## config.mk

```make
export PLATFORM = ihp-sg13g2
export DESIGN_NAME = ahb_master
export DESIGN_NICKNAME = d
export VERILOG_FILES = /design/src/rtl/ahb_master.sv
export SDC_FILE = /design/constraint.sdc
export NUM_CORES = 1
export LEC_CHECK = 0
export CORE_ASPECT_RATIO = 0.6
export CORE_MARGIN = 17
export CORE_UTILIZATION = 60
export CTS_CLUSTER_SIZE = 7
export DETAILED_ROUTE_END_ITERATION = 7
export DONT_BUFFER_PORTS = 1
export GPL_ROUTABILITY_DRIVEN = 0
export PLACE_DENSITY = 0.8
export SLEW_MARGIN = 20
export SYNTH_ARGS = -nofsm -noshare
export SYNTH_HDL_FRONTEND = slang
export SYNTH_SLANG_ARGS = --single-unit
```

## constraint.sdc

```tcl
create_clock -name HCLK -period 2.1 [get_ports HCLK]
set_clock_uncertainty 0.2 [all_clocks]
set_input_delay 0.105 -clock HCLK [delete_from_list [all_inputs] [get_ports HCLK]]
set_output_delay 0.105 -clock HCLK [all_outputs]
set_load 0.01 [all_outputs]
```

## src/rtl/ahb_master.sv

```systemverilog
// rtl/ahb_master.sv - AHB-Lite bus master running SINGLE/INCR4 commands
module ahb_master #(
  parameter int TIMEOUT_CYC = 16
) (
  input  logic         HCLK,
  input  logic         HRESETn,
  input  logic         cmd_valid,
  output logic         cmd_ready,
  input  logic         cmd_write,
  input  logic [31:0]  cmd_addr,
  input  logic [2:0]   cmd_size,
  input  logic         cmd_incr4,
  input  logic         cmd_lock,
  input  logic [127:0] cmd_wdata,
  output logic         rd_valid,
  output logic [31:0]  rd_data,
  output logic         done,
  output logic         done_err,
  output logic [31:0]  HADDR,
  output logic         HWRITE,
  output logic [2:0]   HSIZE,
  output logic [2:0]   HBURST,
  output logic [3:0]   HPROT,
  output logic [1:0]   HTRANS,
  output logic         HMASTLOCK,
  output logic [31:0]  HWDATA,
  output logic [3:0]   HWSTRB,
  input  logic [31:0]  HRDATA,
  input  logic         HREADY,
  input  logic         HRESP
);

  localparam int TW = $clog2(TIMEOUT_CYC + 1);
  localparam logic [TW-1:0] TMO_LAST = TW'(TIMEOUT_CYC - 1);

  localparam logic [1:0] TR_IDLE   = 2'b00;
  localparam logic [1:0] TR_NONSEQ = 2'b10;
  localparam logic [1:0] TR_SEQ    = 2'b11;

  typedef enum logic [2:0] {S_IDLE, S_CHECK, S_XFER, S_DRAIN, S_FIN} state_t;

  state_t r_state;
  state_t w_nstate;

  logic          r_rdy_en;
  logic          r_write;
  logic [31:0]   r_addr;
  logic [2:0]    r_size;
  logic          r_incr4;
  logic          r_lock;
  logic [127:0]  r_wdata;
  logic          r_err;
  logic [1:0]    r_abeat;
  logic          r_addr_active;
  logic          r_data_active;
  logic [TW-1:0] r_tcnt;

  logic          w_accept;
  logic          w_illegal;
  logic [31:0]   w_last_addr;
  logic          w_last_abeat;
  logic          w_err_first;
  logic          w_err_final;
  logic          w_tmo;

  // Byte lanes touched by one transfer; reads never assert strobes
  function automatic logic [3:0] f_strb(input logic [2:0] sz, input logic [1:0] a, input logic wr);
    logic [3:0] s;
    s = 4'h0;
    if (wr) begin
      case (sz)
        3'd0:    s = 4'b0001 << a;
        3'd1:    s = 4'b0011 << {a[1], 1'b0};
        default: s = 4'hF;
      endcase
    end
    return s;
  endfunction

  assign HPROT     = 4'b0011;
  assign cmd_ready = r_rdy_en && (r_state == S_IDLE);
  assign done      = (r_state == S_FIN);
  assign done_err  = (r_state == S_FIN) && r_err;

  // Command legality and bus-response qualifiers
  always_comb begin
    w_accept     = cmd_valid && cmd_ready;
    w_last_addr  = r_addr + (32'd3 << r_size[1:0]);
    w_illegal    = (r_size > 3'd2)
                || ((r_size == 3'd1) && r_addr[0])
                || ((r_size == 3'd2) && (r_addr[1:0] != 2'b00))
                || (r_incr4 && (|((r_addr ^ w_last_addr) & 32'hFFFF_FC00)));
    w_last_abeat = !r_incr4 || (r_abeat == 2'd3);
    w_err_first  = r_data_active && !HREADY && HRESP;
    w_err_final  = r_data_active && HREADY && HRESP;
    w_tmo        = r_data_active && !HREADY && (r_tcnt == TMO_LAST);
  end

  // State register
  always_ff @(posedge HCLK or negedge HRESETn) begin
    if (!HRESETn) r_state <= S_IDLE;
    else          r_state <= w_nstate;
  end

  // Next-state decode
  always_comb begin
    w_nstate = r_state;
    case (r_state)
      S_IDLE:  if (w_accept) w_nstate = S_CHECK;
      S_CHECK: w_nstate = w_illegal ? S_FIN : S_XFER;
      S_XFER, S_DRAIN: begin
        if (w_err_final || w_tmo)                           w_nstate = S_FIN;
        else if (w_err_first)                               w_nstate = S_DRAIN;
        else if (HREADY && r_addr_active && w_last_abeat)   w_nstate = S_DRAIN;
        else if (HREADY && !r_addr_active && r_data_active) w_nstate = S_FIN;
      end
      S_FIN:   w_nstate = S_IDLE;
      default: w_nstate = S_IDLE;
    endcase
  end

  // Command latch, pipelined address/data phases, timeout and read return
  always_ff @(posedge HCLK or negedge HRESETn) begin
    if (!HRESETn) begin
      r_rdy_en      <= 1'b0;
      r_write       <= 1'b0;
      r_addr        <= 32'h0;
      r_size        <= 3'd0;
      r_incr4       <= 1'b0;
      r_lock        <= 1'b0;
      r_wdata       <= 128'h0;
      r_err         <= 1'b0;
      r_abeat       <= 2'd0;
      r_addr_active <= 1'b0;
      r_data_active <= 1'b0;
      r_tcnt        <= '0;
      HTRANS        <= TR_IDLE;
      HADDR         <= 32'h0;
      HWRITE        <= 1'b0;
      HSIZE         <= 3'd2;
      HBURST        <= 3'd0;
      HMASTLOCK     <= 1'b0;
      HWDATA        <= 32'h0;
      HWSTRB        <= 4'h0;
      rd_valid      <= 1'b0;
      rd_data       <= 32'h0;
    end else begin
      r_rdy_en <= 1'b1;
      rd_valid <= 1'b0;
      case (r_state)
        S_IDLE: begin
          if (w_accept) begin
            r_write <= cmd_write;
            r_addr  <= cmd_addr;
            r_size  <= cmd_size;
            r_incr4 <= cmd_incr4;
            r_lock  <= cmd_lock;
            r_wdata <= cmd_wdata;
            r_err   <= 1'b0;
          end
        end
        S_CHECK: begin
          r_tcnt        <= '0;
          r_abeat       <= 2'd0;
          r_data_active <= 1'b0;
          if (w_illegal) begin
            r_err <= 1'b1;
          end else begin
            HTRANS        <= TR_NONSEQ;
            HADDR         <= r_addr;
            HWRITE        <= r_write;
            HSIZE         <= r_size;
            HBURST        <= r_incr4 ? 3'b011 : 3'b000;
            HMASTLOCK     <= r_lock;
            HWSTRB        <= f_strb(r_size, r_addr[1:0], r_write);
            r_addr_active <= 1'b1;
          end
        end
        S_XFER, S_DRAIN: begin
          if (r_data_active && !HREADY) r_tcnt <= r_tcnt + 1'b1;
          else                          r_tcnt <= '0;
          if (w_err_final || w_tmo) begin
            HTRANS        <= TR_IDLE;
            HMASTLOCK     <= 1'b0;
            r_addr_active <= 1'b0;
            r_data_active <= 1'b0;
            r_err         <= 1'b1;
          end else if (w_err_first) begin
            // Cancel the pending address phase while the slave finishes the error
            HTRANS        <= TR_IDLE;
            HMASTLOCK     <= 1'b0;
            r_addr_active <= 1'b0;
            r_err         <= 1'b1;
          end else if (HREADY) begin
            if (r_data_active && !r_write) begin
              rd_valid <= 1'b1;
              rd_data  <= HRDATA;
            end
            if (r_addr_active) begin
              // Address accepted: its data phase starts now
              r_data_active <= 1'b1;
              HWSTRB        <= f_strb(r_size, HADDR[1:0], r_write);
              if (r_write) HWDATA <= r_wdata[{r_abeat, 5'd0} +: 32];
              if (w_last_abeat) begin
                HTRANS        <= TR_IDLE;
                HMASTLOCK     <= 1'b0;
                r_addr_active <= 1'b0;
              end else begin
                HTRANS  <= TR_SEQ;
                HADDR   <= HADDR + (32'd1 << r_size[1:0]);
                r_abeat <= r_abeat + 2'd1;
              end
            end else begin
              r_data_active <= 1'b0;
            end
          end
          if (w_nstate == S_FIN) HWSTRB <= 4'h0;
        end
        S_FIN: begin
          HTRANS        <= TR_IDLE;
          HMASTLOCK     <= 1'b0;
          HWSTRB        <= 4'h0;
          r_addr_active <= 1'b0;
          r_data_active <= 1'b0;
        end
        default: ;
      endcase
    end
  end

endmodule

```

==> impl_metrics.json, run 1 <==
{
  "fmax_mhz": 518,
  "tap_cells": 0,
  "wl_metal3_um": 23400,
  "peakVddDrop_uv": 19300,
  "core_area_sq_um": 39000,
  "die-area_sq_um": 55400,
  "syn-cell-area_sq_um": 24100,
  "drive_gt1_share_pct": 6.62,
  "dpl.hpwl_um": 34200,
  "reg2regPathDepth": 9,
  "finalCriticalPeriod_ns": 1.93,
  "relSlewSlack_pct": 80.2,
  "power_density_nw_per_um2": 723,
  "cts_tree": "done",
  "final_common_cell": "dfrbpq_1",
  "viasPerCell": 7.26,
  "power.leakage_nw": 891,
  "min_period_over_period_pct": 92.0,
  "die_h_um": 189,
  "wl_metal4_um": 1610,
  "grt_use_total_pct": 12.6,
  "layout_common_cells": "dfrbpq_1, mux2_1, dlygate4sd3_1",
  "cp_max_fo": 8,
  "cts.repair.resized": 0,
  "ys_seq_area_share_pct": 58.7,
  "hold_slack_ns": -0.232,
  "netlist_instances": 1001,
  "fillers": 1341,
  "yosysWarnings": 1,
  "hold_path.class": "in2async",
  "clk_latency_ns": 0.32,
  "wirelength_um": 55700,
  "fanout_violations": 1,
  "cp-startpoint": "r_size[0]$_DFFE_PN0P_",
  "grt-ovfl-total": 0,
  "start_util_pct": 61.7,
  "drtAntennaViolNets": 0,
  "max_cap_violations": 0,
  "crit_required_ns": 2.08,
  "top_layer": "Metal4",
  "drc": 0,
  "grt_pass1_wl_um": 80200,
  "cts.sinks": 289,
  "rsz0062_at_grt": "false",
  "hold_viol": 121,
  "grt_pass1_vias": 9910,
  "cts_made_buffers": 51,
  "syn_to_final_growth_pct": 23.4,
  "arrival_ns": 1.92,
  "startpoint_type": "flop",
  "synth.distinct_cells": 38,
  "slew_violations": 0,
  "drt_iter0_drc": 732,
  "antenna_found_initial": 0,
  "h-tree-depth": 3,
  "tightest_slew_ns": 0.497,
  "power_mw": 21.5,
  "finalSetupViolCount": 0,
  "clockBufferDepth": 3,
  "io_buffers": 0,
  "setup_tns_ns": 0,
  "die_x_um": 293,
  "dr_total_vias": 9323,
  "clk_pin_slew_ns": 0.03,
  "synth_top_area_share_pct": 58.7,
  "timing.rr.start": "r_size[0]$_DFFE_PN0P_",
  "yosys.area.top_type": "dfrbpq_1",
  "num_rows": 40,
  "grt_start_max_net_pins": 290,
  "final_nets": 1482,
  "antenna_cells": 0,
  "endpoint_kind": "flop",
  "cts_root_buf": "buf_8",
  "ios": 321,
  "syn_avg_cell_area_sq_um": 24.1,
  "yosys-top-cells-area": "dfrbpq_1, mux2_1, mux4_1",
  "dr.pass1.iters": 5,
  "wl_per_cell_um": 43.4,
  "outcome": "finished, violations left",
  "critPathKind": "reg2reg",
  "ys_ff_latch": 289,
  "violations": "hold timing, fanout limit",
  "wl_metal2_um": 30700
}
-- cell type report --
type                            instances  area, sq um  area share (%)
Timing Repair Buffer                  307         4280            14.4
Multi-Input combinational cell        597         8690            29.2
Sequential cell                       289        14200            47.6
Tie cell                                6         43.5           0.146
Clock buffer                           58         2430            8.18
Inverter                               27          147           0.494
-- what timing repair did --
action                     CTS  global route
hold endpoints to repair   323            44
setup buffers                0             0
hold buffers               211             3
setup endpoints to repair    0             0
-- report_power, final --
part           internal, mW  switching (mW)  total (mW)
Clock                  3.68            1.80        5.48
Combinational          2.47            1.72        4.19
Sequential             10.5            1.36        11.8
Total                  16.6            4.88        21.5
-- cell usage after synthesis --
master / number
dfrbpq_1: 289
mux2_1: 239
o21ai_1: 71
a21oi_1: 47
nand2_1: 45
mux4_1: 32
buf_1: 30
buf_2: 30
inv_1: 27
a22oi_1: 19
nor2_1: 19
nand3_1: 17
nand4_1: 17
a21o_1: 14
and2_1: 13
buf_8: 12
nand2b_1: 12
buf_4: 10
or2_1: 8
and4_1: 6
and3_1: 5
a21oi_2: 4
a221oi_1: 4
buf_16: 4
nor3_1: 4
nor4_1: 4
nand3b_1: 3
nor2b_1: 3
nor2_2: 2
nor4_2: 2
or4_1: 2
nand2_2: 1
nand2b_2: 1
nor2b_2: 1
nor3_2: 1
tiehi: 1
tielo: 1
xnor2_1: 1
-- path summary, 6_finish.rpt --
| path | to | slack, ns |
|---|---|---|
| min | r_wdata[123]$_DFFE_PN0P_ | -0.23 |
| min reg2reg | HSIZE[1]$_DFFE_PN1P_ | 0.09 |
| max | HADDR[2]$_DFFE_PN0P_ | 0.17 |
| max reg2reg | HADDR[2]$_DFFE_PN0P_ | 0.17 |
| min in group HCLK | r_wdata[97]$_DFFE_PN0P_ | 0.04 |
| max in group asynchronous | HWDATA[26]$_DFFE_PN0P_ | 1.23 |
-- metrics by stage --
step / util [%] / hold WS [ns] / setup WS, ns / std cells / instance area, sq um
after floorplan: - / 0.00201 / 0.574 / 1005 / 24100
after global placement: 60.9 / 0.0354 / 0.294 / 1012 / 23800
after detailed placement: 60.9 / 0.0374 / 0.215 / 1012 / 23800
after CTS: 75.9 / -0.251 / 0.187 / 1281 / 29600
after global routing: 76.2 / 0.0139 / 0.0349 / 1284 / 29700
final: 76.2 / -0.232 / 0.168 / 1284 / 29700
-- metal layers --
metal | GRT usage (%) | vias to the layer above
Metal1 | - | 4419
Metal4 | 0.247 | 0
Metal3 | 19.4 | 267
Metal5 | 0 | -
Metal2 | 32.0 | 4637
-- flip-flops by register name, indices dropped and copies added, names as in the netlist --
| name | cells |
|---|---|
| r_incr4 | 1 |
| r_err | 1 |
| r_abeat | 2 |
| r_rdy_en | 1 |
| rd_valid | 1 |
| HBURST | 1 |
| HWSTRB | 4 |
| r_lock | 1 |
| r_wdata | 128 |
| r_tcnt | 5 |
| HMASTLOCK | 1 |
| r_data_active | 1 |
| r_addr_active | 1 |
| HSIZE | 3 |
| r_write | 1 |
| HWRITE | 1 |
| rd_data | 32 |
| HTRANS | 2 |
| r_addr | 32 |
| HWDATA | 32 |
| r_size | 3 |
| r_state | 3 |
| HADDR | 32 |
-- critical path: stages (launching register included) --
cell      delay (ns)
dfrbpq_1        0.20
buf_1           0.12
or2_1           0.14
a221oi_1        0.23
nor4_2          0.09
a221oi_1        0.20
buf_1           0.21
buf_1           0.21
o21ai_1         0.08
a22oi_1         0.10
-- cell families after synthesis --
| family | count (synthesis) | synth area share [%] |
|---|---|---|
| buffers and inverters | 113 | 5.17 |
| muxes | 271 | 23.0 |
| and+or+nand+nor | 166 | 6.42 |
| xor gates and xnor gates | 1 | 0.0602 |
| other | 2 | 0.0602 |
| AOI/OAI and AO/OA | 159 | 6.51 |
| DFF | 289 | 58.7 |
No activity file was read; power rests on OpenSTA's default activity.
==> inputs of run 2 (changes only) <==
--- a/config.mk
+++ b/config.mk
@@ -7,12 +7,11 @@
 export LEC_CHECK = 0
 export CORE_ASPECT_RATIO = 0.6
 export CORE_MARGIN = 17
-export CORE_UTILIZATION = 60
+export CORE_UTILIZATION = 30
 export CTS_CLUSTER_SIZE = 7
 export DETAILED_ROUTE_END_ITERATION = 7
 export DONT_BUFFER_PORTS = 1
 export GPL_ROUTABILITY_DRIVEN = 0
-export PLACE_DENSITY = 0.8
 export SLEW_MARGIN = 20
 export SYNTH_ARGS = -nofsm -noshare
 export SYNTH_HDL_FRONTEND = slang
==> run 2 against run 1 <==
The flow finishes with violations (hold timing). Non-clock buffer count rose by 9. Cell count is 0.70% higher. Sequential power barely moved. Register-to-register slack better by 0.07 ns. Worst setup slack improved by 0.069 ns. Sequential share of layout area down 0.35 points. Flip-flop and latch count did not move. Combinational power is 2% lower. Worst hold slack improved by 0.053 ns. Clock-buffer cell count did not move. Fmax increased by 3.7%. Largest cell class unchanged. Largest power group unchanged.
==> impl_metrics.json, run 2 (same netlist as run 1, synthesis figures left out) <==
{
  "ios": 321,
  "clockBufferDepth": 3,
  "num_rows": 57,
  "r2r_slack_ns": 0.24,
  "grt_pass1_wl_um": 77300,
  "clk_pin_slew_ns": 0.02,
  "wirelength_um": 53800,
  "power.leakage_nw": 3330,
  "tightest_slew_ns": 0.661,
  "final_common_cell": "dfrbpq_1",
  "syn_to_final_growth_pct": 24.3,
  "io_buffers": 0,
  "peakVddDrop_uv": 16400,
  "drc": 0,
  "regMostFlops": "r_wdata",
  "die-area_sq_um": 101000,
  "cts_made_buffers": 51,
  "finalWorstSetupSlack_ns": 0.238,
  "antenna_cells": 0,
  "r2r_end": "rd_data[20]$_DFFE_PN0P_",
  "rsz0062_at_grt": "false",
  "outcome": "finished, violations left",
  "relSlewSlack_pct": 73.7,
  "endpoint_kind": "flop",
  "reg2regPathDepth": 8,
  "clk_latency_ns": 0.28,
  "viasPerCell": 6.99,
  "max_cap_violations": 0,
  "tap_cells": 0,
  "wl_per_cell_um": 41.6,
  "cts_tree": "done",
  "hold_slack_ns": -0.178,
  "final_nets": 1491,
  "antenna_found_initial": 0,
  "dp_slack_ns": 0.238,
  "dr.pass1.iters": 5,
  "finalCriticalPeriod_ns": 1.86,
  "critPathKind": "reg2reg",
  "power_density_nw_per_um2": 724,
  "layout_common_cells": "dfrbpq_1, mux2_1, dlygate4sd3_1",
  "arrival_ns": 1.82,
  "hold_path.class": "in2async",
  "fin_area_sq_um": 30000,
  "cp_max_fo": 8,
  "startpoint_type": "flop",
  "fanout_violations": 0,
  "core_area_sq_um": 78700,
  "cts.repair.resized": 0,
  "largest_reg_flops": 128,
  "violations": "hold timing",
  "slew_violations": 0,
  "die_h_um": 254,
  "h-tree-depth": 3,
  "dpl.hpwl_um": 37900,
  "die_x_um": 400,
  "grt-ovfl-total": 0,
  "setup_tns_ns": 0,
  "drtAntennaViolNets": 0,
  "min_period_over_period_pct": 88.7,
  "grt_start_max_net_pins": 268,
  "grt_pass1_vias": 9694,
  "fmax_mhz": 537,
  "drive_gt1_share_pct": 6.81,
  "dr_total_vias": 9036,
  "drt_iter0_drc": 454,
  "start_util_pct": 30.6,
  "fillers": 4568,
  "cts_root_buf": "buf_16",
  "timing.rr.start": "r_state[1]$_DFF_PN0_",
  "hold_viol": 87,
  "finalSetupViolCount": 0,
  "regArea_sq_um": 14200,
  "place_area_sq_um": 23900,
  "grt_use_total_pct": 6.66,
  "crit_required_ns": 2.06,
  "multi_input_area_sq_um": 8690,
  "cts.sinks": 289
}
-- run 2: how the worst max path moves through the flow --
stage | startpoint | to | slack, ns | cells after the start
2_1_floorplan | r_size[0]$_DFFE_PN0P_ | HADDR[2]$_DFFE_PN0P_ | 0.57 | 10
3_3_place_gp | r_state[1]$_DFF_PN0_ | r_wdata[55]$_DFFE_PN0P_ | 0.27 | 6
3_5_place_dp | r_state[2]$_DFF_PN0_ | r_wdata[55]$_DFFE_PN0P_ | 0.24 | 6
4_1_cts | r_state[1]$_DFF_PN0_ | r_addr[15]$_DFFE_PN0P_ | 0.21 | 6
5_1_grt | r_state[1]$_DFF_PN0_ | r_wdata[121]$_DFFE_PN0P_ | 0.11 | 6
6_report | r_state[1]$_DFF_PN0_ | rd_data[20]$_DFFE_PN0P_ | 0.24 | 8
-- run 2: what timing repair did --
item,4_1_cts,5_1_grt
hold buffers,210,1
setup buffers,0,0
endpoints found under the hold margin,241,4
-- run 2: critical path, cell delays in order, from the launching register on --
cell and delay (ns):
dfrbpq_1 0.25, nor2b_2 0.19, nand2_1 0.13, nor4_1 0.19, buf_2 0.17, buf_2 0.17
buf_8 0.12, buf_2 0.14, mux2_1 0.18
-- run 2: final cells by class --
| class | count | share of cell area (%) |
|---|---|---|
| Sequential cell | 289 | 47.2 |
| Timing Repair Buffer | 316 | 14.4 |
| Clock buffer | 58 | 8.78 |
| Inverter | 27 | 0.490 |
| Tie cell | 6 | 0.145 |
| Multi-Input combinational cell | 597 | 29.0 |
-- run 2: per-stage QoR --
step	instances	util, %	hold WS, ns	total power, mW
global placement	1021	30.3	0.0351	15.5
CTS	1289	38.0	0.00196	21.8
floorplan	1005	-	0.00201	14.6
global route	1293	38.1	0.0256	22.6
detailed placement	1021	30.3	0.0353	15.5
finish	1293	38.1	-0.178	21.7
-- run 2: where the power goes --
group / internal [mW] / switching, mW
combinational: 2.47 / 1.64
clock: 4.01 / 1.84
sequential: 10.5 / 1.27
-- run 2: routing by layer --
metal	vias to the layer above	wire length [um]	track usage, %
Metal2	4383	28300	15.8
Metal1	4446	-	-
Metal4	2	1290	0.165
Metal5	-	25	0
Metal3	205	24200	11.1
